This run uses the ASAP7 PDK with modified .lib files. The gates' delay, capacitance and power values were changed, so the results differ from those of the original ASAP7. The other PDK files (.lef, .gds, wire RC) are unchanged.

$ cat src/rtl/nco_ctrl.sv
// Run/frequency controller for the carrier NCO: owns clken and phi_inc,
// applies frequency requests as a jump or a linear ramp, and qualifies lock.
module nco_ctrl #(
    parameter int unsigned     PHW         = 37,
    parameter logic [PHW-1:0]  DEFAULT_PHI = 37'd34359738368,
    parameter int unsigned     STEP_SHIFT  = 4,
    parameter int unsigned     DWELL       = 8,
    parameter int unsigned     SETTLE      = 16
) (
    input  logic           clk,
    input  logic           rst,
    input  logic           en,
    input  logic           cfg_valid,
    output logic           cfg_ready,
    input  logic [PHW-1:0] cfg_phi_inc,
    input  logic           cfg_ramp,
    output logic           nco_clken,
    output logic [PHW-1:0] nco_phi_inc,
    input  logic           nco_out_valid,
    output logic           locked,
    output logic           busy
);

    // state    | meaning
    // S_IDLE   | NCO stopped, requests load directly
    // S_RAMP   | stepping the increment toward the target
    // S_SETTLE | waiting for SETTLE consecutive nco_out_valid cycles
    // S_LOCK   | carrier stable at the target
    localparam logic [1:0] S_IDLE   = 2'd0;
    localparam logic [1:0] S_RAMP   = 2'd1;
    localparam logic [1:0] S_SETTLE = 2'd2;
    localparam logic [1:0] S_LOCK   = 2'd3;

    localparam int unsigned SCW  = $clog2(SETTLE + 1);
    localparam int unsigned DCW  = $clog2(DWELL);
    localparam int unsigned STCW = STEP_SHIFT + 1;

    localparam logic [SCW-1:0]  SETTLE_LAST = SCW'(SETTLE - 1);
    localparam logic [DCW-1:0]  DWELL_LAST  = DCW'(DWELL - 1);
    localparam logic [STCW-1:0] STEP_LAST   = STCW'((2 ** STEP_SHIFT) - 1);

    logic [1:0]            r_state;
    logic [PHW-1:0]        r_phi;
    logic [PHW-1:0]        r_target;
    logic signed [PHW:0]   r_step;
    logic [SCW-1:0]        r_settle_cnt;
    logic [DCW-1:0]        r_dwell_cnt;
    logic [STCW-1:0]       r_step_cnt;

    logic                  w_ready;
    logic                  w_accept;
    logic signed [PHW:0]   w_diff;

    assign w_ready  = (r_state == S_IDLE) || (r_state == S_LOCK);
    assign w_accept = cfg_valid && w_ready;
    assign w_diff   = $signed({1'b0, cfg_phi_inc}) - $signed({1'b0, r_phi});

    always_ff @(posedge clk) begin
        if (rst) begin
            r_state      <= S_IDLE;
            r_phi        <= DEFAULT_PHI;
            r_target     <= DEFAULT_PHI;
            r_step       <= '0;
            r_settle_cnt <= '0;
            r_dwell_cnt  <= '0;
            r_step_cnt   <= '0;
        end else if (!en) begin
            // Abort: a request accepted on this edge is still captured, but never starts a ramp.
            r_state <= S_IDLE;
            if (w_accept) begin
                r_target <= cfg_phi_inc;
                if ((r_state == S_IDLE) || !cfg_ramp) begin
                    r_phi <= cfg_phi_inc;
                end
            end
        end else begin
            case (r_state)
                S_IDLE: begin
                    if (w_accept) begin
                        r_target <= cfg_phi_inc;
                        r_phi    <= cfg_phi_inc;
                    end
                    r_settle_cnt <= '0;
                    r_state      <= S_SETTLE;
                end
                S_SETTLE: begin
                    if (!nco_out_valid) begin
                        r_settle_cnt <= '0;
                    end else if (r_settle_cnt == SETTLE_LAST) begin
                        r_settle_cnt <= '0;
                        r_state      <= S_LOCK;
                    end else begin
                        r_settle_cnt <= r_settle_cnt + 1'b1;
                    end
                end
                S_LOCK: begin
                    if (w_accept) begin
                        r_target <= cfg_phi_inc;
                        if (cfg_ramp) begin
                            r_step      <= w_diff >>> STEP_SHIFT;
                            r_dwell_cnt <= '0;
                            r_step_cnt  <= '0;
                            r_state     <= S_RAMP;
                        end else begin
                            r_phi        <= cfg_phi_inc;
                            r_settle_cnt <= '0;
                            r_state      <= S_SETTLE;
                        end
                    end
                end
                S_RAMP: begin
                    if (r_dwell_cnt == DWELL_LAST) begin
                        r_dwell_cnt <= '0;
                        // The last update lands on the target to drop the shift truncation residue.
                        if (r_step_cnt == STEP_LAST) begin
                            r_phi        <= r_target;
                            r_step_cnt   <= '0;
                            r_settle_cnt <= '0;
                            r_state      <= S_SETTLE;
                        end else begin
                            r_phi      <= PHW'({1'b0, r_phi} + r_step);
                            r_step_cnt <= r_step_cnt + 1'b1;
                        end
                    end else begin
                        r_dwell_cnt <= r_dwell_cnt + 1'b1;
                    end
                end
                default: r_state <= S_IDLE;
            endcase
        end
    end

    assign cfg_ready   = w_ready;
    assign nco_clken   = (r_state != S_IDLE);
    assign locked      = (r_state == S_LOCK);
    assign busy        = (r_state == S_RAMP) || (r_state == S_SETTLE);
    assign nco_phi_inc = r_phi;

endmodule

$ cat config.mk
export PLATFORM = asap7
export DESIGN_NAME = nco_ctrl
export DESIGN_NICKNAME = d
export VERILOG_FILES = /design/src/rtl/nco_ctrl.sv
export SDC_FILE = /design/constraint.sdc
export NUM_CORES = 1
export LEC_CHECK = 0
export BUFFER_PORTS_ARGS = -buffer_cell BUFx2_ASAP7_75t_R
export CORE_UTILIZATION = 45
export CORNER = WC
export CTS_CLUSTER_DIAMETER = 20
export DETAILED_ROUTE_END_ITERATION = 8
export HOLD_SLACK_MARGIN = 10.0
export PLACE_DENSITY = 0.62
export SLEW_MARGIN = 20
export SYNTH_ARGS = -nofsm -noshare
export SYNTH_HDL_FRONTEND = slang
export SYNTH_SLANG_ARGS = --single-unit
export WC_NLDM_LIB_FILES = /design/modified/asap7sc7p5t_AO_RVT_SS_nldm_211120.lib /design/modified/asap7sc7p5t_INVBUF_RVT_SS_nldm_220122.lib /design/modified/asap7sc7p5t_OA_RVT_SS_nldm_211120.lib /design/modified/asap7sc7p5t_SIMPLE_RVT_SS_nldm_211120.lib /design/modified/asap7sc7p5t_SEQ_RVT_SS_nldm_220123.lib
$ cat constraint.sdc
# times in ps, capacitances in fF
create_clock -name clk -period 1520 [get_ports clk]
set_clock_uncertainty 20 [all_clocks]
set_input_delay 228 -clock clk [delete_from_list [all_inputs] [get_ports clk]]
set_output_delay 228 -clock clk [all_outputs]
set_load 1 [all_outputs]
$ cat asap7_excerpts/config.mk
# Excerpt of asap7/config.mk
# The design's config.mk overrides what is set with ?=.
export DONT_USE_CELLS          = *x1p*_ASAP7* *xp*_ASAP7*
export DONT_USE_CELLS          += SDF* ICG*
export IO_PLACER_H             ?= M4
export IO_PLACER_V             ?= M5
export MIN_ROUTING_LAYER       ?= M2
export MIN_CLK_ROUTING_LAYER   ?= M4
export MAX_ROUTING_LAYER       ?= M7
$ cat asap7_excerpts/tech.lef
# Excerpt of asap7/lef/asap7_tech_1x_201209.lef
LAYER M2
  TYPE ROUTING ;
  DIRECTION HORIZONTAL ;
  WIDTH 0.018 ;
  PITCH 0.045 0.036 ;
END M2
LAYER M3
  TYPE ROUTING ;
  DIRECTION VERTICAL ;
  PITCH 0.036 ;
  WIDTH 0.018 ;
END M3
LAYER M4
  TYPE ROUTING ;
  DIRECTION HORIZONTAL ;
  PITCH 0.048 ;
  WIDTH 0.024 ;
END M4
LAYER M5
  TYPE ROUTING ;
  DIRECTION VERTICAL ;
  PITCH 0.048 ;
  WIDTH 0.024 ;
END M5
LAYER M6
  TYPE ROUTING ;
  DIRECTION HORIZONTAL ;
  PITCH 0.064 ;
  WIDTH 0.032 ;
END M6
LAYER M7
  TYPE ROUTING ;
  DIRECTION VERTICAL ;
  PITCH 0.064 ;
  WIDTH 0.032 ;
  TYPE ROUTING ;
  DIRECTION VERTICAL ;
END M7
# Excerpt of asap7/lef/asap7sc7p5t_28_R_1x_220121a.lef
SITE asap7sc7p5t
  CLASS CORE ;
  SIZE 0.054 BY 0.270 ;
END asap7sc7p5t
$ cat asap7_excerpts/setRC.tcl
# Excerpt of asap7/setRC.tcl
# kohm/um and fF/um, for estimates until the routed wires are extracted.
set_layer_rc -layer M2 -resistance 4.62311E-02 -capacitance 1.84542E-01
set_layer_rc -layer M3 -resistance 3.63251E-02 -capacitance 1.53955E-01
set_layer_rc -layer M4 -resistance 2.03083E-02 -capacitance 1.89434E-01
set_layer_rc -layer M5 -resistance 1.93005E-02 -capacitance 1.71593E-01
set_layer_rc -layer M6 -resistance 1.18619E-02 -capacitance 1.76146E-01
set_layer_rc -layer M7 -resistance 1.25311E-02 -capacitance 1.47030E-01
set_wire_rc -signal -resistance 3.23151E-02 -capacitance 1.73323E-01
set_wire_rc -clock -resistance 5.13971E-02 -capacitance 1.44549E-01
$ cat asap7_excerpts/modified/cells.lib
/* Modified .lib (not the original ASAP7 values) */
/* An excerpt, not the whole library; the values are the modified ones that the flow read. It holds,
   for a selection of cell families, the type with the most total area after synthesis of run 1.
   Some cells of the worst setup path after layout of run 1 are included. Some of that path's arcs
   have their delay table, with only the index points near the path's slews and loads. Of an arc's
   conditions, only those that set its delay on the path are kept. The other tables are samples, cut
   to their first index points. Units and nominal conditions, the same in each file, are given once.
   Everything else is left out. */
/* /design/modified/asap7sc7p5t_AO_RVT_SS_nldm_211120.lib (modified) */
library (asap7sc7p5t_AO_RVT_SS_nldm_211120) {
  delay_model : table_lookup;
  capacitive_load_unit (1,ff);
  leakage_power_unit : "1pW";
  time_unit : "1ps";
  voltage_unit : "1V";
  input_threshold_pct_fall : 50;
  input_threshold_pct_rise : 50;
  nom_voltage : 0.63;
  output_threshold_pct_fall : 50;
  output_threshold_pct_rise : 50;
  slew_lower_threshold_pct_fall : 10;
  slew_lower_threshold_pct_rise : 10;
  slew_upper_threshold_pct_fall : 90;
  slew_upper_threshold_pct_rise : 90;
  lu_table_template (delay_template_7x7_x1) {
    variable_1 : input_net_transition;
    variable_2 : total_output_net_capacitance;
  }
  cell (AO21x1_ASAP7_75t_R) {
    area : 0.08748;
    leakage_power () {
      value : 2425.27;
    }
    pin (Y) {
      direction : output;
      function : "(A1 * A2) + (B)";
    }
    pin (A1) {
      direction : input;
      capacitance : 0.504216;
    }
    pin (A2) {
      direction : input;
      capacitance : 0.517687;
    }
    pin (B) {
      direction : input;
      capacitance : 0.518558;
    }
  }
  cell (AOI211x1_ASAP7_75t_R) {
    area : 0.17496;
    pin (Y) {
      direction : output;
      function : "(!A1 * !B * !C) + (!A2 * !B * !C)";
      timing () {
        related_pin : "B";
        timing_sense : negative_unate;
        timing_type : combinational;
        when : "(!A1 * A2 * !C)";
        cell_rise (delay_template_7x7_x1) {
          index_1 ("20, 40");
          index_2 ("0.72, 1.44, 2.88");
          values ( \
            "34.6379, 45.2746, 66.2228", \
            "40.6934, 52.1307, 73.1831" \
          );
        }
      }
    }
    pin (A1) {
      direction : input;
      capacitance : 0.745516;
    }
    pin (A2) {
      direction : input;
      capacitance : 0.826005;
    }
    pin (B) {
      direction : input;
      capacitance : 0.803714;
    }
    pin (C) {
      direction : input;
      capacitance : 0.886321;
    }
  }
}
/* /design/modified/asap7sc7p5t_INVBUF_RVT_SS_nldm_220122.lib (modified) */
library (asap7sc7p5t_INVBUF_RVT_SS_nldm_211120) {
  lu_table_template (delay_template_7x7_x1) {
    variable_1 : input_net_transition;
    variable_2 : total_output_net_capacitance;
  }
  cell (BUFx2_ASAP7_75t_R) {
    area : 0.0729;
    leakage_power () {
      value : 2979.72;
    }
    pin (Y) {
      direction : output;
      function : "A";
      timing () {
        related_pin : "A";
        timing_sense : positive_unate;
        timing_type : combinational;
        cell_rise (delay_template_7x7_x1) {
          index_1 ("5, 10");
          index_2 ("1.44, 2.88");
          values ( \
            "26.3597, 32.0812", \
            "28.4085, 34.1556" \
          );
        }
      }
    }
    pin (A) {
      direction : input;
      capacitance : 0.55715;
    }
  }
  cell (INVx1_ASAP7_75t_R) {
    area : 0.04374;
    leakage_power () {
      value : 848.59;
    }
    pin (Y) {
      direction : output;
      function : "!A";
      timing () {
        related_pin : "A";
        timing_sense : negative_unate;
        timing_type : combinational;
        cell_rise (delay_template_7x7_x1) {
          index_1 ("5, 10, 20");
          index_2 ("0.72, 1.44");
          values ( \
            "13.3143, 19.5952", \
            "15.6854, 22.0096", \
            "20.3814, 26.8386" \
          );
        }
      }
    }
    pin (A) {
      direction : input;
      capacitance : 0.567191;
    }
  }
}
/* /design/modified/asap7sc7p5t_OA_RVT_SS_nldm_211120.lib (modified) */
library (asap7sc7p5t_OA_RVT_SS_nldm_211120) {
  lu_table_template (delay_template_7x7_x1) {
    variable_1 : input_net_transition;
    variable_2 : total_output_net_capacitance;
  }
  power_lut_template (power_template_7x7_x1) {
    variable_1 : input_transition_time;
    variable_2 : total_output_net_capacitance;
  }
  cell (OA211x2_ASAP7_75t_R) {
    area : 0.11664;
    leakage_power () {
      value : 2985.48;
    }
    pin (Y) {
      direction : output;
      function : "(A1 * B * C) + (A2 * B * C)";
      internal_power () {
        related_pin : "C";
        when : "(!A1 * A2 * B)";
        rise_power (power_template_7x7_x1) {
          index_1 ("5, 10, 20");
          index_2 ("1.44, 2.88, 5.76");
          values ( \
            "0.14132, 0.145023, 0.150289", \
            "0.140655, 0.14437, 0.149684", \
            "0.139485, 0.143495, 0.148735" \
          );
        }
      }
    }
    pin (A1) {
      direction : input;
      capacitance : 0.520396;
    }
    pin (A2) {
      direction : input;
      capacitance : 0.553613;
    }
    pin (B) {
      direction : input;
      capacitance : 0.419683;
    }
    pin (C) {
      direction : input;
      capacitance : 0.431429;
    }
  }
  cell (OA21x2_ASAP7_75t_R) {
    area : 0.10206;
    pin (Y) {
      direction : output;
      function : "(A1 * B) + (A2 * B)";
      timing () {
        related_pin : "A2";
        timing_sense : positive_unate;
        timing_type : combinational;
        cell_fall (delay_template_7x7_x1) {
          index_1 ("10, 20, 40");
          index_2 ("1.44, 2.88");
          values ( \
            "52.5161, 59.928", \
            "56.3461, 63.765", \
            "65.0289, 72.4105" \
          );
        }
      }
    }
    pin (A1) {
      direction : input;
      capacitance : 0.589956;
    }
    pin (A2) {
      direction : input;
      capacitance : 0.624363;
    }
    pin (B) {
      direction : input;
      capacitance : 0.611349;
    }
  }
}
/* /design/modified/asap7sc7p5t_SIMPLE_RVT_SS_nldm_211120.lib (modified) */
library (asap7sc7p5t_SIMPLE_RVT_SS_nldm_211120) {
  lu_table_template (delay_template_7x7_x1) {
    variable_1 : input_net_transition;
    variable_2 : total_output_net_capacitance;
  }
  power_lut_template (power_template_7x7_x1) {
    variable_1 : input_transition_time;
    variable_2 : total_output_net_capacitance;
  }
  cell (AND2x2_ASAP7_75t_R) {
    area : 0.08748;
    leakage_power () {
      value : 3884.55;
    }
    pin (Y) {
      direction : output;
      function : "(A * B)";
      timing () {
        related_pin : "A";
        timing_sense : positive_unate;
        timing_type : combinational;
        cell_rise (delay_template_7x7_x1) {
          index_1 ("5, 10, 20");
          index_2 ("1.44, 2.88");
          values ( \
            "37.3977, 44.8964", \
            "39.2823, 46.7772", \
            "42.7444, 50.216" \
          );
        }
      }
    }
    pin (A) {
      direction : input;
      capacitance : 0.52357;
    }
    pin (B) {
      direction : input;
      capacitance : 0.573754;
    }
  }
  cell (FAx1_ASAP7_75t_R) {
    area : 0.20412;
    pin (CON) {
      direction : output;
      function : "(!A * !B) + (!A * !CI) + (!B * !CI)";
      timing () {
        related_pin : "CI";
        timing_sense : negative_unate;
        timing_type : combinational;
        when : "(A * !B)";
        cell_fall (delay_template_7x7_x1) {
          index_1 ("20, 40, 80");
          index_2 ("0.72, 1.44, 2.88");
          values ( \
            "32.8433, 41.404, 58.4347", \
            "41.8175, 50.5012, 67.1359", \
            "55.2893, 66.6079, 85.8923" \
          );
        }
      }
    }
    pin (SN) {
      direction : output;
      function : "(A * B * !CI) + (A * !B * CI) + (!A * B * CI) + (!A * !B * !CI)";
    }
    pin (A) {
      direction : input;
      capacitance : 1.69823;
    }
    pin (B) {
      direction : input;
      capacitance : 1.85817;
    }
    pin (CI) {
      direction : input;
      capacitance : 1.41006;
    }
  }
  cell (MAJx2_ASAP7_75t_R) {
    area : 0.13122;
    leakage_power () {
      value : 3686.19;
    }
    pin (Y) {
      direction : output;
      function : "(A * B) + (A * C) + (B * C)";
    }
    pin (A) {
      direction : input;
      capacitance : 0.561439;
    }
    pin (B) {
      direction : input;
      capacitance : 1.05669;
    }
    pin (C) {
      direction : input;
      capacitance : 0.891447;
    }
  }
  cell (NAND2x1_ASAP7_75t_R) {
    area : 0.08748;
    leakage_power () {
      value : 907.711;
    }
    pin (Y) {
      direction : output;
      function : "(!A) + (!B)";
      timing () {
        related_pin : "A";
        timing_sense : negative_unate;
        timing_type : combinational;
        cell_rise (delay_template_7x7_x1) {
          index_1 ("5, 10");
          index_2 ("0.72, 1.44, 2.88");
          values ( \
            "16.3039, 21.4736, 31.5953", \
            "18.0948, 23.3089, 33.4725" \
          );
        }
      }
    }
    pin (A) {
      direction : input;
      capacitance : 0.91565;
    }
    pin (B) {
      direction : input;
      capacitance : 0.9152;
    }
  }
  cell (NOR2x1_ASAP7_75t_R) {
    area : 0.08748;
    leakage_power () {
      value : 1284.9;
    }
    pin (Y) {
      direction : output;
      function : "(!A * !B)";
      timing () {
        related_pin : "A";
        timing_sense : negative_unate;
        timing_type : combinational;
        cell_rise (delay_template_7x7_x1) {
          index_1 ("80, 160, 320");
          index_2 ("0.72, 1.44, 2.88");
          values ( \
            "42.9699, 54.3653, 73.0562", \
            "50.3725, 65.5978, 90.1584", \
            "55.4168, 76.1539, 109.928" \
          );
        }
      }
    }
    pin (A) {
      direction : input;
      capacitance : 0.949607;
    }
    pin (B) {
      direction : input;
      capacitance : 0.965211;
    }
  }
  cell (OR2x2_ASAP7_75t_R) {
    area : 0.08748;
    leakage_power () {
      value : 1968.6;
    }
    pin (Y) {
      direction : output;
      function : "(A) + (B)";
      timing () {
        related_pin : "A";
        timing_sense : positive_unate;
        timing_type : combinational;
        cell_rise (delay_template_7x7_x1) {
          index_1 ("5, 10");
          index_2 ("1.44, 2.88");
          values ( \
            "28.6251, 34.4477", \
            "30.6914, 36.5085" \
          );
        }
      }
    }
    pin (A) {
      direction : input;
      capacitance : 0.605484;
    }
    pin (B) {
      direction : input;
      capacitance : 0.623131;
    }
  }
  cell (XNOR2x2_ASAP7_75t_R) {
    area : 0.16038;
    pin (Y) {
      direction : output;
      function : "(A * B) + (!A * !B)";
      timing () {
        related_pin : "B";
        timing_sense : negative_unate;
        timing_type : combinational;
        when : "!A";
        cell_fall (delay_template_7x7_x1) {
          index_1 ("10, 20, 40");
          index_2 ("1.44, 2.88, 5.76");
          values ( \
            "65.1061, 72.0057, 83.1134", \
            "68.8203, 75.7059, 86.8303", \
            "75.4794, 82.3763, 93.4901" \
          );
        }
      }
    }
    pin (A) {
      direction : input;
      capacitance : 0.866103;
    }
    pin (B) {
      direction : input;
      capacitance : 0.824439;
    }
  }
  cell (XOR2x2_ASAP7_75t_R) {
    area : 0.16038;
    leakage_power () {
      value : 3949.84;
    }
    pin (Y) {
      direction : output;
      function : "(A * !B) + (!A * B)";
      internal_power () {
        related_pin : "B";
        when : "!A";
        rise_power (power_template_7x7_x1) {
          index_1 ("5, 10, 20");
          index_2 ("1.44, 2.88, 5.76");
          values ( \
            "0.0986183, 0.101635, 0.105025", \
            "0.0980129, 0.100908, 0.104325", \
            "0.0971945, 0.0999741, 0.103327" \
          );
        }
      }
    }
    pin (A) {
      direction : input;
      capacitance : 0.813365;
    }
    pin (B) {
      direction : input;
      capacitance : 0.86511;
    }
  }
}
/* /design/modified/asap7sc7p5t_SEQ_RVT_SS_nldm_220123.lib (modified) */
library (asap7sc7p5t_SEQ_RVT_SS_nldm_220123) {
  lu_table_template (delay_template_7x7) {
    variable_1 : input_net_transition;
    variable_2 : total_output_net_capacitance;
  }
  power_lut_template (passive_power_template_7x1) {
    variable_1 : input_transition_time;
  }
  cell (DFFHQNx1_ASAP7_75t_R) {
    area : 0.2916;
    leakage_power () {
      value : 4911.25;
    }
    pin (QN) {
      direction : output;
      function : "IQN";
      timing () {
        related_pin : "CLK";
        timing_sense : non_unate;
        timing_type : rising_edge;
        cell_fall (delay_template_7x7) {
          index_1 ("20, 40");
          index_2 ("1.44, 2.88, 5.76");
          values ( \
            "138.901, 160.877, 192.886", \
            "150.371, 172.353, 204.367" \
          );
        }
      }
    }
    pin (CLK) {
      direction : input;
      capacitance : 0.451104;
      internal_power () {
        when : "(!D * !QN)";
        fall_power (passive_power_template_7x1) {
          index_1 ("5, 10");
          values ( \
            "0.293346, 0.291979" \
          );
        }
      }
    }
    pin (D) {
      direction : input;
      capacitance : 0.529973;
    }
    ff (IQN,IQNN) {
      clocked_on : "CLK";
      next_state : "!D";
    }
  }
}
# results with the modified .lib
# After elaboration in Yosys (flattened, before gate mapping)

Cells that the tools add are included.

$add $sub $neg: 5
Equality and inequality tests: 18
Multiplexer cells: 35
Bitwise gates (word level): 1
Reductions and logical operators: 18

Operators by type and width:

| cell                                                             | count |
|---|---|
| 37-bit 2-to-1 mux                                                | 11 |
| 37-bit case mux with 3 select lines                              | 1 |
| 5-bit 2-to-1 mux                                                 | 10 |
| 37-bit by 37-bit subtractor with 38-bit output                   | 1 |
| 37-bit adder                                                     | 1 |
| 5-bit case mux with 4 select lines                               | 1 |
| 2-bit != test (second input constant)                            | 8 |
| 5-bit AND reduction                                              | 3 |
| 2-bit 2-to-1 mux                                                 | 6 |
| 5-bit by 1-bit adder with 5-bit output (second input constant)   | 2 |
| 5-bit by 4-bit == test with 1-bit output (second input constant) | 2 |
| 5-bit case mux with 2 select lines                               | 1 |
| 3-bit 2-to-1 mux                                                 | 3 |
| 2-bit case mux with 4 select lines                               | 1 |
| 4-bit AND reduction                                              | 2 |
| 2-bit nonzero test                                               | 4 |
| 7-bit AND reduction                                              | 1 |
| 3-bit != test (second input constant)                            | 2 |
| 3-bit case mux with 2 select lines                               | 1 |
| 2-bit == test (second input constant)                            | 2 |
| 4-bit by 1-bit != test with 1-bit output (second input constant) | 1 |
| 2-bit OR reduction                                               | 2 |
| 3-bit by 1-bit adder with 3-bit output (second input constant)   | 1 |
| 3-bit == test (second input constant)                            | 1 |
| 7 further kinds                                                  | 9 |

Bits in registers: 123
Input bits: 43
Output and inout bits: 41

# Logic depth before layout (Yosys ltp)

Gate-level depths: netlist of run 1.

Depth in word-level cells: 6
Depth in mapped cells: 13

# Worst setup path before layout of run 1

No wires, ideal clock.

Kind: register to register
From: reg r_phi[1], in the netlist nco_phi_inc[1]
To: reg r_phi[34], in the netlist nco_phi_inc[34]
Setup time: 46.9 ps
Arrival time: 927.7 ps
Data required time: 1453.1 ps
Path slack: 525.4 ps
Stages on the path, launching flop included: 14
Clock period less this slack: 994.6 ps
Cells stage by stage: DFFHQNx1 INVx1 FAx1 MAJx2 MAJx2 OA21x2 OA21x2 OA211x2 OR3x1 AOI21x1 OR4x1 AO21x1 AO32x1 BUFx2

Word-level cells in the longest chain between the ends: 5

RTL lines:

| what                                | line | source |
|---|---|---|
| from (decl)                         | 43   | `logic [PHW-1:0] r_phi;` |
| from (signal assigned)              | 73   | `r_phi <= cfg_phi_inc;` |
| from (signal assigned)              | 81   | `r_phi <= cfg_phi_inc;` |
| from (signal assigned)              | 105  | `r_phi <= cfg_phi_inc;` |
| 37-bit adder                        | 121  | `r_phi <= PHW'({1'b0, r_phi} + r_step);` |
| 37-bit 2-to-1 mux                   | 115  | `if (r_step_cnt == STEP_LAST) begin` |
| 37-bit 2-to-1 mux                   | 112  | `if (r_dwell_cnt == DWELL_LAST) begin` |
| 37-bit case mux with 3 select lines | 77   | `case (r_state)` |
| 37-bit 2-to-1 mux                   | 67   | `end else if (!en) begin` |

Every way passes these cells. The select of a mux whose other input is x is not followed.
A chain may end at the register's enable or synchronous reset.

# Final worst setup path of run 1

From: reg r_phi[0], in the netlist nco_phi_inc[0]
To: reg r_phi[30], in the netlist nco_phi_inc[30]

The elaborated chain is that of the path after synthesis.

# Use of the excerpt's cells after synthesis of run 1

Instances and area:

| cell             | count | area (µm²) |
|---|---|---|
| DFFHQNx1         | 123   | 35.867 |
| OA211x2          | 130   | 15.163 |
| XOR2x2           | 92    | 14.755 |
| AO21x1           | 130   | 11.372 |
| NAND2x1          | 123   | 10.760 |
| XNOR2x2          | 43    | 6.896 |
| MAJx2            | 51    | 6.692 |
| AND2x2           | 68    | 5.949 |
| BUFx2            | 78    | 5.686 |
| OA21x2           | 45    | 4.593 |
| INVx1            | 92    | 4.024 |
| OR2x2            | 38    | 3.324 |
| NOR2x1           | 31    | 2.712 |
| AOI211x1         | 7     | 1.225 |
| FAx1             | 1     | 0.204 |
| other types (23) | 218   | 25.005 |
| all cells        | 1270  | 154.227 |

# Cell delays on the worst setup path of the routed design of run 1

Extracted parasitics: loads include the wires, and delays are computed at the effective capacitance, not at the whole load.

Kind: register to register
Clock arrival at the launching flip-flop: 142.7 ps

Arcs:

| cell     | arc       | edge in and out | input wire delay (ps) | slew at the input (ps) | fanout | output load (fF) | arc delay (ps) |
|---|---|---|---|---|---|---|---|
| DFFHQNx1 | CLK -> QN | rise -> fall    | 0.0                   | 25.2                   | 6      | 5.38             | 191.3 |
| NOR2x1   | A -> Y    | fall -> rise    | 0.7                   | 135.4                  | 1      | 1.48             | 62.7 |
| FAx1     | CI -> CON | rise -> fall    | 0.1                   | 79.6                   | 2      | 1.88             | 72.3 |
| MAJx2    | C -> Y    | fall -> fall    | 0.1                   | 84.4                   | 1      | 1.05             | 77.7 |
| MAJx2    | C -> Y    | fall -> fall    | 0.1                   | 29.2                   | 2      | 1.54             | 63.8 |
| OA21x2   | A2 -> Y   | fall -> fall    | 0.2                   | 31.2                   | 3      | 2.46             | 66.4 |
| OA211x2  | A2 -> Y   | fall -> fall    | 0.2                   | 32.4                   | 1      | 1.02             | 76.0 |
| NOR2x1   | B -> Y    | fall -> rise    | 0.1                   | 30.6                   | 3      | 2.38             | 48.7 |
| AO21x1   | A1 -> Y   | rise -> rise    | 0.5                   | 70.2                   | 3      | 2.90             | 79.9 |
| AO21x1   | A1 -> Y   | rise -> rise    | 0.4                   | 74.8                   | 1      | 0.90             | 60.0 |
| XNOR2x2  | B -> Y    | rise -> fall    | 0.0                   | 31.7                   | 1      | 0.72             | 69.3 |
| OA211x2  | A2 -> Y   | fall -> fall    | 0.0                   | 18.6                   | 1      | 0.87             | 69.6 |
| AOI211x1 | B -> Y    | fall -> rise    | 0.1                   | 30.0                   | 1      | 0.57             | 35.4 |

Arrival time: 1118.3 ps
Data required time: 1586.4 ps
Path slack: 468.2 ps

# results with the modified .lib
==> results.md, run 1 <==
* Clock share of power at 0.381
* Hold Crit Class: primary input to flip-flop
* Post-detailed-route via-to-cell ratio at 8.06
* CTS tree: done
* Io pins at 84
* Synthesis-to-finish area growth at 7.84%
* Residual DRC at 0
* Crit share post-route at 0.692
* FF-to-FF path depth at 12
* Max Slew Vio Count at 0
* Routed len/inst at approximately 2.4 um
* HP Start: en
* Antenna viol nets, final at 0
* Number of core rows at 68
* CP max FO at 6
* Top FF cell, synth: DFFHQNx1
* Max cap viols at 0
* First-pass detailed-route iteration total at 4
* Area post-placement at 160 um^2
* Fill count at 1818
* Netlist cell types at 38
* Largest family of logic cells by synthesized area: compound AO/OA/AOI/OAI gates
* Reg-to-reg endpoint: nco_phi_inc[30]$_SDFFE_PP0P_
* Peak VDD IR at 0.000522 V
* Hold-fix buffers at CTS at 0
* F_max at 0.951 GHz
* Vias in the first global route at 10400
* Critical Path Source Type: flip-flop
* Post-CTS setup buffer count at 0
* Seq. cell area at 35.9 um^2
* Share of cells above drive strength 1 at 0.473
* GRT Total Usage at 0.104
* Syn_nets at 1314
* Clk slew on worst S/H paths at around 25 ps
* Multi-input gate area at 108 um^2
* R2r startpoint: nco_phi_inc[0]$_SDFFE_PP0P_
* Seq/Total Area, Yosys at 0.233
* Die H at 20.5 um
* Hold Path Stages at 2
* Initial DRC count at about 210
* Final hold violations at 0
* Yosys reg bits at 123
* Compound-cell area share of the yosys netlist at 0.301
* Top sig layer: M5
* Clock latency on the worst-skew pair at 144 ps
* Fin crit period at 1052 ps
* Switch share at 0.359
* Post-synth ARST share at 0
* Initial Util at 0.455
* Instance count on the critical path at 12
* Simple-gate share of the synthesized area at 0.215
* CP max stage delay at 191 ps
* Critical path buffers and inverters at 0
* Cell Area, Synth at 154 um^2
* Routed M4 length at 267 um
* Setup TNS at 0 ps
* Antenna Cells at 0
* Max Buffers Root-to-Sink at 2
* Combinational power share at 0.309
* Nets at 1363
* Detail Placement HPWL at roughly 2700 um
* Worst path cell trace: NOR2x1, FAx1, MAJx2, MAJx2, OA21x2, OA211x2, NOR2x1, AO21x1, AO21x1, XNOR2x2, OA211x2, AOI211x1
* Cell Pwr Density at 1150 mW/mm^2
* CTS-repair resized insts at 0
* Register share of total power at 0.311
* Yosys warns at 1
* Top Family by Delay on Critical Path: compound AO/OA/AOI/OAI gates
* Gate Count Post-Synth at 1270
* Final setup fails at 0
* M2 WL at 1500 um
* Vias at approximately 12000
* Placed cell count at 1428
* Clk Tree Root Cell: BUFx4
* RSZ-0062 raised after global routing: false
* Adder-Cell Fraction of Synth Area at 0.0447
* Syn Area/Cell at 0.121 um^2
* Worst Hold Margin at around 120 ps
* M3 Routed Length at ~1700 um
* Max stage delay cell, worst path: DFFHQNx1
* Total gr overflow at 0
* Utilization after layout at 0.490
* End point of the worst hold path: r_state[0]$_SDFFE_PP0P_
* DIE WIDTH at 20.5 um
* Max-Slew Margin vs Limit at 0.238
* # H-tree levels at 4
* Leakage at 2.96 uW
* Internal power at 120 uW
* Dominant cell type by area after synthesis: DFFHQNx1
* Status: complete, no violations
* Global-route wire length before repair at 5430 um
* # port buffers at 83
* Post-synthesis xor/xnor area fraction at 0.140
* Sw power at slightly below 70 uW
* Core region area at 339 um^2
* Final Cell Area at 166 um^2
* Worst endpoint data arrival time at 1118 ps
* WP data required at roughly 1600 ps
* Clk sink count at 123
* TritonCTS Buffers at 17
* Least-Margin Pin Slew at ~240 ps
* Non-Filler Instances at 1466
* WL final at 3580 um
* CP Capture Type: flip-flop
* Die area at 421 um^2
* Synth top area share at 0.233
* Worst reg-to-reg setup slack at 468 ps
* GP Congestion at 0.580
* Area contributors post-synth: DFFHQNx1 23%, OA211x2 9.8%, XOR2x2 9.6%
* Largest net degree at the start of global routing at between 60 and 70
* Setup CP Type: flip-flop to flip-flop
-- layout make-up --
| cell class | instances | area share |
|---|---|---|
| clock buffer | 26 | 0.0292 |
| tap | 136 | 0.0238 |
| sequential | 123 | 0.216 |
| clock inverter | 4 | 0.00184 |
| inverter | 92 | 0.0245 |
| timing repair buffer | 113 | 0.0553 |
| multi-input combinational | 972 | 0.650 |
-- power groups by stage --
stage | combinational [uW] | sequential (uW) | clock (uW)
3_3_place_gp | 58.0 | 61.0 | 0
3_5_place_dp | 58.1 | 61.0 | 0
2_1_floorplan | 51.6 | 57.1 | 0
6_report | 59.0 | 59.4 | 72.8
4_1_cts | 58.4 | 59.4 | 73.9
5_1_grt | 61.7 | 59.8 | 76.5
-- state kept, by name (all words and copies together) (netlist names) --
register and cells:
r_target 37, r_step_cnt 5, r_state 2, r_dwell_cnt 3, nco_phi_inc 37, r_settle_cnt 5
r_step 34
-- Yosys cell counts (18+ instances only) --
master / count
AO21x1: 130
OA211x2: 130
DFFHQNx1: 123
NAND2x1: 123
INVx1: 92
XOR2x2: 92
BUFx2: 78
AND2x2: 68
MAJx2: 51
OA21x2: 45
XNOR2x2: 43
AND3x1: 40
AOI21x1: 40
OR2x2: 38
OR3x1: 38
NOR2x1: 31
AND4x1: 20
AO221x1: 18
-- logic make-up (layout without fill, tap and decap cells) --
kind of cell	after synthesis	count (layout)
AOI/OAI and AO/OA	414	414
xor gates and xnor gates	135	135
adders and majority gates	52	52
DFF	123	123
buffers and inverters	175	235
and+or+nand+nor	371	371
-- cells in the final DEF, fill, tap and decap left out, drive strengths merged, types with 40 or more instances in the layout --
cell / instances
XOR2: 92
XNOR2: 43
AO21: 130
DFFHQN: 123
BUF: 139
AOI21: 40
AND2: 68
NAND2: 123
AND3: 40
MAJ: 51
OA21: 45
OA211: 130
INV: 96
-- worst max-delay path by stage --
| stage | from | to | slack [ps] |
|---|---|---|---|
| final | nco_phi_inc[0]$_SDFFE_PP0P_ | nco_phi_inc[30]$_SDFFE_PP0P_ | 468 |
| after detailed placement | cfg_phi_inc[4] | r_step[30]$_SDFFE_PP0P_ | 460 |
| after global routing | nco_phi_inc[0]$_SDFFE_PP0P_ | nco_phi_inc[26]$_SDFFE_PP0P_ | 422 |
| after global placement | cfg_phi_inc[4] | r_step[30]$_SDFFE_PP0P_ | 465 |
| after CTS | nco_phi_inc[0]$_SDFFE_PP0P_ | nco_phi_inc[30]$_SDFFE_PP0P_ | 465 |
| after floorplan | nco_phi_inc[1]$_SDFFE_PP0P_ | nco_phi_inc[34]$_SDFFE_PP0P_ | 525 |
-- through the flow --
| stage | total power [uW] | worst slack, ps |
|---|---|---|
| 4_1_cts | 192 | 465 |
| 2_1_floorplan | 109 | 525 |
| 5_1_grt | 198 | 422 |
| 6_report | 191 | 468 |
| 3_5_place_dp | 119 | 460 |
| 3_3_place_gp | 119 | 465 |
-- per-layer routing --
layer  vias to the layer above  track usage
M5                           0       0.0249
M6                           0            0
M2                        6617        0.249
M7                           -            0
M4                          75       0.0198
M3                         565        0.209
M1                        4559            -
Power figures use the tool's default switching activity.
==> run 2, diff against run 1 <==
Settings changed: ABC_AREA set to 1.
Clock period 1520 ps to 970 ps, I/O delays scaled along.
# results with the modified .lib
==> run 2 against run 1 <==
Compared with the run above: largest cell class unchanged; non-clock buffer count is 16 lower; register-to-register slack got worse by 330 ps; via count rose by 7.5%; hold slack got worse by 82 ps; cell count is 17% higher; highest routed layer unchanged; sequential power grew 65%; largest power group is now combinational cells; critical path type unchanged.
==> results.md, run 2 <==
* Max-Slew Margin vs Limit at 0.209 (was 0.238)
* Post-synth ARST share at 0 (unchanged)
* GRT Total Usage at 0.107 (was 0.104)
* F_max at 1.21 GHz (was 0.951 GHz)
* Critical path buffers and inverters at 2 (was 0)
* Clock latency on the worst-skew pair at 145 ps (was 144 ps)
* Initial Util at 0.459 (was 0.455)
* Post-CTS setup buffer count at 0 (unchanged)
* First-pass detailed-route iteration total at 4 (unchanged)
* Nets at 1609 (was 1363)
* Syn_nets at 1553 (was 1314)
* Leakage at 2.97 uW (was 2.96 uW)
* Largest net degree at the start of global routing at 66 (was 61)
* Gate Count Post-Synth at 1509 (was 1270)
* Number of core rows at 71 (was 68)
* Worst reg-to-reg setup slack at 141 ps (was 468 ps)
* Clk slew on worst S/H paths at 28 ps (was 25 ps)
* Worst path cell trace: INVx2, FAx1, INVx1, NAND3x1, NAND2x1, AO21x1, NAND2x1, NAND2x1, NAND2x1, NAND2x1, XOR2x2, OAI21x1, AOI21x1 (was NOR2x1, FAx1, MAJx2, MAJx2, OA21x2, OA211x2, NOR2x1, AO21x1, AO21x1, XNOR2x2, OA211x2, AOI211x1)
* Area contributors post-synth: DFFHQNx1 21%, NAND2x1 12%, AOI21x1 10% (was DFFHQNx1 23%, OA211x2 9.8%, XOR2x2 9.6%)
* R2r startpoint: nco_phi_inc[1]$_SDFFE_PP0P_ (was nco_phi_inc[0]$_SDFFE_PP0P_)
* Vias at 12700 (was 11800)
* Netlist cell types at 33 (was 38)
* Peak VDD IR at 0.000857 V (was 0.000522 V)
* Hold Crit Class: primary input to flip-flop (unchanged)
* # port buffers at 83 (unchanged)
* Top FF cell, synth: DFFHQNx1 (unchanged)
* Cell Area, Synth at 171 um^2 (was 154 um^2)
* Cell Pwr Density at 2010 mW/mm^2 (was 1150 mW/mm^2)
* PnR worst setup slack at 141 ps (was 468 ps)
* Synth top area share at 0.210 (was 0.233)
* Die H at 21.5 um (was 20.5 um)
* # H-tree levels at 4 (unchanged)
* Syn Area/Cell at 0.113 um^2 (was 0.121 um^2)
* Setup TNS at 0 ps (unchanged)
* Detail Placement HPWL at 3130 um (was 2670 um)
* Total power at 368 uW (was 191 uW)
* Top-count cell post-synth: NAND2x1
* CP Capture Type: flip-flop (unchanged)
* GP Congestion at 0.577 (was 0.580)
* Synth cell count leaders: 234 x NAND2x1, 185 x INVx1, 178 x AO21x1 (was 130 x AO21x1, 130 x OA211x2, 123 x DFFHQNx1, 123 x NAND2x1)
* Instance count on the critical path at 13 (was 12)
* Final setup fails at 0 (unchanged)
* Least-Margin Pin Slew at 253 ps (was 244 ps)
* Utilization after layout at 0.493 (was 0.490)
* Global-route wire length before repair at 6170 um (was 5430 um)
* Seq/Total Area, Yosys at 0.210 (was 0.233)
* RSZ-0062 raised after global routing: false (unchanged)
* Final hold violations at 0 (unchanged)
* Io pins at 84 (unchanged)
* WP data required at 1052 ps (was 1586 ps)
* Critical Path Most Common Cell: NAND2x1
* Crit share post-route at 0.855 (was 0.692)
* Fin crit period at 829 ps (was 1052 ps)
* CTS-repair resized insts at 0 (unchanged)
* Die area at 462 um^2 (was 421 um^2)
* TritonCTS Buffers at 17 (unchanged)
* Critical Path End: nco_phi_inc[24]$_SDFFE_PP0P_ (was nco_phi_inc[30]$_SDFFE_PP0P_)
* Yosys reg bits at 123 (unchanged)
* Routed len/inst at 2.33 um (was 2.44 um)
* Total gr overflow at 0 (unchanged)
* Fill count at 2026 (was 1818)
* Core region area at 373 um^2 (was 339 um^2)
* CP max FO at 6 (unchanged)
* Synthesis-to-finish area growth at 7.42% (was 7.84%)
* Residual DRC at 0 (unchanged)
* Post-detailed-route via-to-cell ratio at 7.38 (was 8.06)
* Critical path origin: nco_phi_inc[1]$_SDFFE_PP0P_ (was nco_phi_inc[0]$_SDFFE_PP0P_)
* Vias in the first global route at 11600 (was 10400)
* Max stage delay cell, worst path: DFFHQNx1 (unchanged)
* Clk sink count at 123 (unchanged)
* Initial DRC count at 178 (was 209)
* WL final at 4010 um (was 3580 um)
* Share of cells above drive strength 1 at 0.323 (was 0.473)
* Most frequent cells in the layout: 234 x NAND2x1, 181 x INVx1, 178 x AO21x1 (was 130 x OA211x2, 130 x AO21x1, 123 x NAND2x1)
* Max Buffers Root-to-Sink at 2 (unchanged)
* CP max stage delay at 192 ps (was 191 ps)
* FF-to-FF path depth at 13 (was 12)
* Top Family by Delay on Critical Path: simple AND/OR/NAND/NOR gates (was compound AO/OA/AOI/OAI gates)
* Hold-fix buffers at CTS at 0 (unchanged)
* Status: complete, no violations (unchanged)
* Setup CP Type: flip-flop to flip-flop (unchanged)
* DIE WIDTH at 21.5 um (was 20.5 um)
* Critical Path Source Type: flip-flop (unchanged)
* Antenna Cells at 0 (unchanged)
* Post-place setup slack at 146 ps (was 460 ps)
* Worst endpoint data arrival time at 911 ps (was 1118 ps)
* Antenna viol nets, final at 0 (unchanged)
* Dominant cell type by area after synthesis: DFFHQNx1 (unchanged)
* Commonest non-fill, non-tap cell in the layout: NAND2x1
* Yosys warns at 1 (unchanged)
* Max Slew Vio Count at 0 (unchanged)
* CTS tree: done (unchanged)
* Reg-to-reg endpoint: nco_phi_inc[24]$_SDFFE_PP0P_ (was nco_phi_inc[30]$_SDFFE_PP0P_)
* Max cap viols at 0 (unchanged)
* Clk Tree Root Cell: BUFx4 (unchanged)
[run 2: how the worst min path moves through the flow]
stage,start,endpoint,cells after the start
finish,cfg_phi_inc[32],r_target[32]$_SDFFE_PP0P_,2
global route,cfg_phi_inc[32],r_target[32]$_SDFFE_PP0P_,2
CTS,cfg_phi_inc[32],r_target[32]$_SDFFE_PP0P_,2
detailed placement,r_target[5]$_SDFFE_PP0P_,r_target[5]$_SDFFE_PP0P_,1
global placement,r_target[7]$_SDFFE_PP0P_,r_target[7]$_SDFFE_PP0P_,1
floorplan,r_target[0]$_SDFFE_PP0P_,r_target[0]$_SDFFE_PP0P_,1
[run 2: final cells by class]
type / instances / area (um^2) / share of cell area
inverters: 208 / 9.64 / 0.0525
flip-flops and latches: 123 / 35.9 / 0.195
clock inverters: 12 / 1.85 / 0.0101
multi-input cells: 1118 / 120 / 0.656
repair buffers: 97 / 7.74 / 0.0422
clock buffers: 20 / 3.98 / 0.0217
well taps: 142 / 4.14 / 0.0226
[run 2: cells by family after synthesis]
| group | synth area share |
|---|---|
| and+or+nand+nor | 0.276 |
| AOI/OAI and AO/OA | 0.291 |
| buffers and inverters | 0.0858 |
| DFF | 0.210 |
| xor gates and xnor gates | 0.108 |
| adders and majority gates | 0.0288 |
[run 2: worst register-to-register path: stages, from the launching register on]
cell,delay [ps]
DFFHQNx1,192
INVx2,60
FAx1,60
INVx1,52
NAND3x1,49
NAND2x1,36
AO21x1,76
NAND2x1,30
NAND2x1,36
NAND2x1,32
NAND2x1,20
XOR2x2,65
OAI21x1,24
AOI21x1,34
[run 2: per-stage QoR]
stage | hold WS (ps) | instance area (um^2) | std cells
2_1_floorplan | 110 | 171 | 1509
3_3_place_gp | 113 | 177 | 1685
3_5_place_dp | 114 | 178 | 1687
4_1_cts | 31.7 | 183 | 1719
5_1_grt | 26.2 | 184 | 1720
6_report | 37.6 | 184 | 1720
[run 2: where the power goes]
| part | leakage (uW) | internal (uW) | total [uW] | switching, uW |
|---|---|---|---|---|
| clock | 0.155 | 57.8 | 118 | 60.3 |
| sequential | 0.519 | 84.5 | 98.1 | 13.0 |
| combinational | 2.30 | 58.8 | 152 | 90.7 |
| total | 2.97 | 201 | 368 | 164 |
[run 2: per-layer routing]
layer  global-route usage  routed length (um)
M2                  0.261                1680
M3                  0.214                1950
M4                 0.0234                 310
M5                 0.0201                  71
M6                      0                   0
M7                      0                   0
==> run 3, diff against run 2 <==
Settings changed: CORE_MARGIN set to 1.5, CORE_UTILIZATION 45 to 50, PLACE_DENSITY 0.62 to 0.68.
Clock period 970 ps to 838 ps, I/O delays scaled along.
# results with the modified .lib
==> run 3 against run 2 <==
Compared with the run above: first-iteration DRC count increased by 23%; hold slack got worse by 7.0 ps; fmax increased by 2.6%; sequential power increased by 11%; via count increased by 2.8%; largest cell class unchanged.
==> results.md, run 3 (synthesis results as in run 2) <==
* Peak VDD IR at 0.00104 V (was 0.000857 V)
* WP data required at 919 ps (was 1052 ps)
* Commonest non-fill, non-tap cell in the layout: NAND2x1 (unchanged)
* # port buffers at 83 (unchanged)
* Worst path cell trace: OR2x2, INVx1, FAx1, INVx1, NAND3x1, NAND3x1, NAND2x1, OAI21x1, NAND2x1, NAND2x2, NAND2x1, NAND2x1, XOR2x1, OAI21x1, AOI21x1 (was INVx2, FAx1, INVx1, NAND3x1, NAND2x1, AO21x1, NAND2x1, NAND2x1, NAND2x1, NAND2x1, XOR2x2, OAI21x1, AOI21x1)
* CTS tree: done (unchanged)
* Max stage delay cell, worst path: DFFHQNx1 (unchanged)
* Vias in the first global route at 11800 (was 11600)
* Largest net degree at the start of global routing at 42 (was 66)
* Residual DRC at 0 (unchanged)
* Global-route wire length before repair at 6210 um (was 6170 um)
* Nets at 1655 (was 1609)
* Antenna Cells at 0 (unchanged)
* Leakage at 3.05 uW (was 2.97 uW)
* F_max at 1.24 GHz (was 1.21 GHz)
* Initial Util at 0.504 (was 0.459)
* Clock latency on the worst-skew pair at 145 ps (about the same)
* Antenna viol nets, final at 0 (unchanged)
* First-pass detailed-route iteration total at 6 (was 4)
* Fin crit period at 808 ps (was 829 ps)
* Max cap viols at 0 (unchanged)
* Most frequent cells in the layout: 233 x NAND2x1, 181 x INVx1, 178 x AO21x1 (was 234 x NAND2x1, 181 x INVx1, 178 x AO21x1)
* Top sig layer: M5 (unchanged)
* CP max FO at 3 (was 6)
* Worst endpoint data arrival time at 889 ps (was 911 ps)
* Routed len/inst at 2.29 um (was 2.33 um)
* PnR worst setup slack at 29.9 ps (was 141 ps)
* Max Slew Vio Count at 0 (unchanged)
* Die area at 462 um^2 (unchanged)
* Critical Path Most Common Cell: NAND2x1 (unchanged)
* Core region area at 339 um^2 (was 373 um^2)
* CP max stage delay at 150 ps (was 192 ps)
* Detail Placement HPWL at 3230 um (was 3130 um)
* Total gr overflow at 0 (unchanged)
* Crit share post-route at 0.964 (was 0.855)
* Least-Margin Pin Slew at 225 ps (was 253 ps)
* Area post-placement at 180 um^2 (was 178 um^2)
* Final Cell Area at 186 um^2 (was 184 um^2)
* Clk Tree Root Cell: BUFx4 (unchanged)
* Cell Pwr Density at 2310 mW/mm^2 (was 2010 mW/mm^2)
* Top Family by Delay on Critical Path: simple AND/OR/NAND/NOR gates (unchanged)
* M3 Routed Length at 1950 um (about the same)
* Critical path buffers and inverters at 2 (unchanged)
* # H-tree levels at 4 (unchanged)
* Hold Crit Class: primary input to flip-flop (unchanged)
* DIE WIDTH at 21.5 um (unchanged)
* Critical Path Source Type: flip-flop (unchanged)
* Routed M4 length at 407 um (was 310 um)
* Initial DRC count at 219 (was 178)
* Synthesis-to-finish area growth at 8.91% (was 7.42%)
* GRT Total Usage at 0.106 (was 0.107)
* WL final at 4030 um (was 4010 um)
* Vias at 13100 (was 12700)
* Number of core rows at 68 (was 71)
* TritonCTS Buffers at 17 (unchanged)
* M2 WL at 1580 um (was 1680 um)
* Setup CP Type: flip-flop to flip-flop (unchanged)
* Share of cells above drive strength 1 at 0.342 (was 0.323)
* CP Capture Type: flip-flop (unchanged)
* Clk slew on worst S/H paths at 25 ps (was 28 ps)
* Post-place setup slack at 18.6 ps (was 146 ps)
* Final setup fails at 0 (unchanged)
* Post-detailed-route via-to-cell ratio at 7.42 (was 7.38)
* GP Congestion at 0.589 (was 0.577)
* Die H at 21.5 um (unchanged)
* Clk sink count at 123 (unchanged)
* Status: complete, no violations (unchanged)
* Max-Slew Margin vs Limit at 0.298 (was 0.209)
* Fill count at 1906 (was 2026)
* Io pins at 84 (unchanged)
* Final hold violations at 0 (unchanged)
* Max Buffers Root-to-Sink at 2 (unchanged)
* Worst Hold Margin at 30.6 ps (was 37.6 ps)
run 3: changes by cell type in the layout (fill, tap and decap cells not counted), sizes merged:
cell,before,now
BUF,117,168
INV,217,215
CKINVDC,3,0
run 3: layout make-up:
type	instances	area, um^2	area share
Multi-Input combinational cell	1118	120	0.647
Sequential cell	123	35.9	0.193
Timing Repair Buffer	143	10.8	0.0583
Inverter	208	9.65	0.0519
Clock buffer	25	4.78	0.0257
Tap cell	136	3.97	0.0213
Clock inverter	7	0.598	0.00321
run 3: through the flow:
stage	std cells	power, uW	setup TNS [ps]	util
after global placement	1720	294	0	0.531
after detailed placement	1720	294	0	0.531
after CTS	1753	431	0	0.547
final	1760	430	0	0.549
after floorplan	1509	262	0	-
after global routing	1760	445	-4.31	0.549
run 3: final timing paths:
path | slack, ps | from | depth (start not counted) | to
setup / recovery | 30 | r_step[0]$_SDFFE_PP0P_ | 15 | nco_phi_inc[26]$_SDFFE_PP0P_
hold / removal | 31 | cfg_phi_inc[3] | 2 | r_target[3]$_SDFFE_PP0P_
setup reg to reg | 30 | r_step[0]$_SDFFE_PP0P_ | 15 | nco_phi_inc[26]$_SDFFE_PP0P_
hold reg to reg | 115 | r_target[20]$_SDFFE_PP0P_ | 1 | r_target[20]$_SDFFE_PP0P_
run 3: metal layers:
metal / up-vias / track usage
M7: - / 0
M6: 0 / 0
M5: 0 / 0.0203
M4: 89 / 0.0260
M3: 697 / 0.215
M2: 7207 / 0.256
M1: 5060 / -
run 3: report_power, final:
| group | leakage (uW) | total (uW) | internal (uW) | switching (uW) |
|---|---|---|---|---|
| Combinational | 2.36 | 183 | 70.5 | 110 |
| Clock | 0.165 | 137 | 74.1 | 62.9 |
| Sequential | 0.519 | 109 | 97.9 | 10.9 |
run 3: what timing repair did:
item                                    in CTS  in global routing
setup buffers                                0                  7
gates resized for setup                      0                  1
hold buffers                                 1                  0
endpoints found under the setup margin       0                  4
hold endpoints to repair                     1                  0
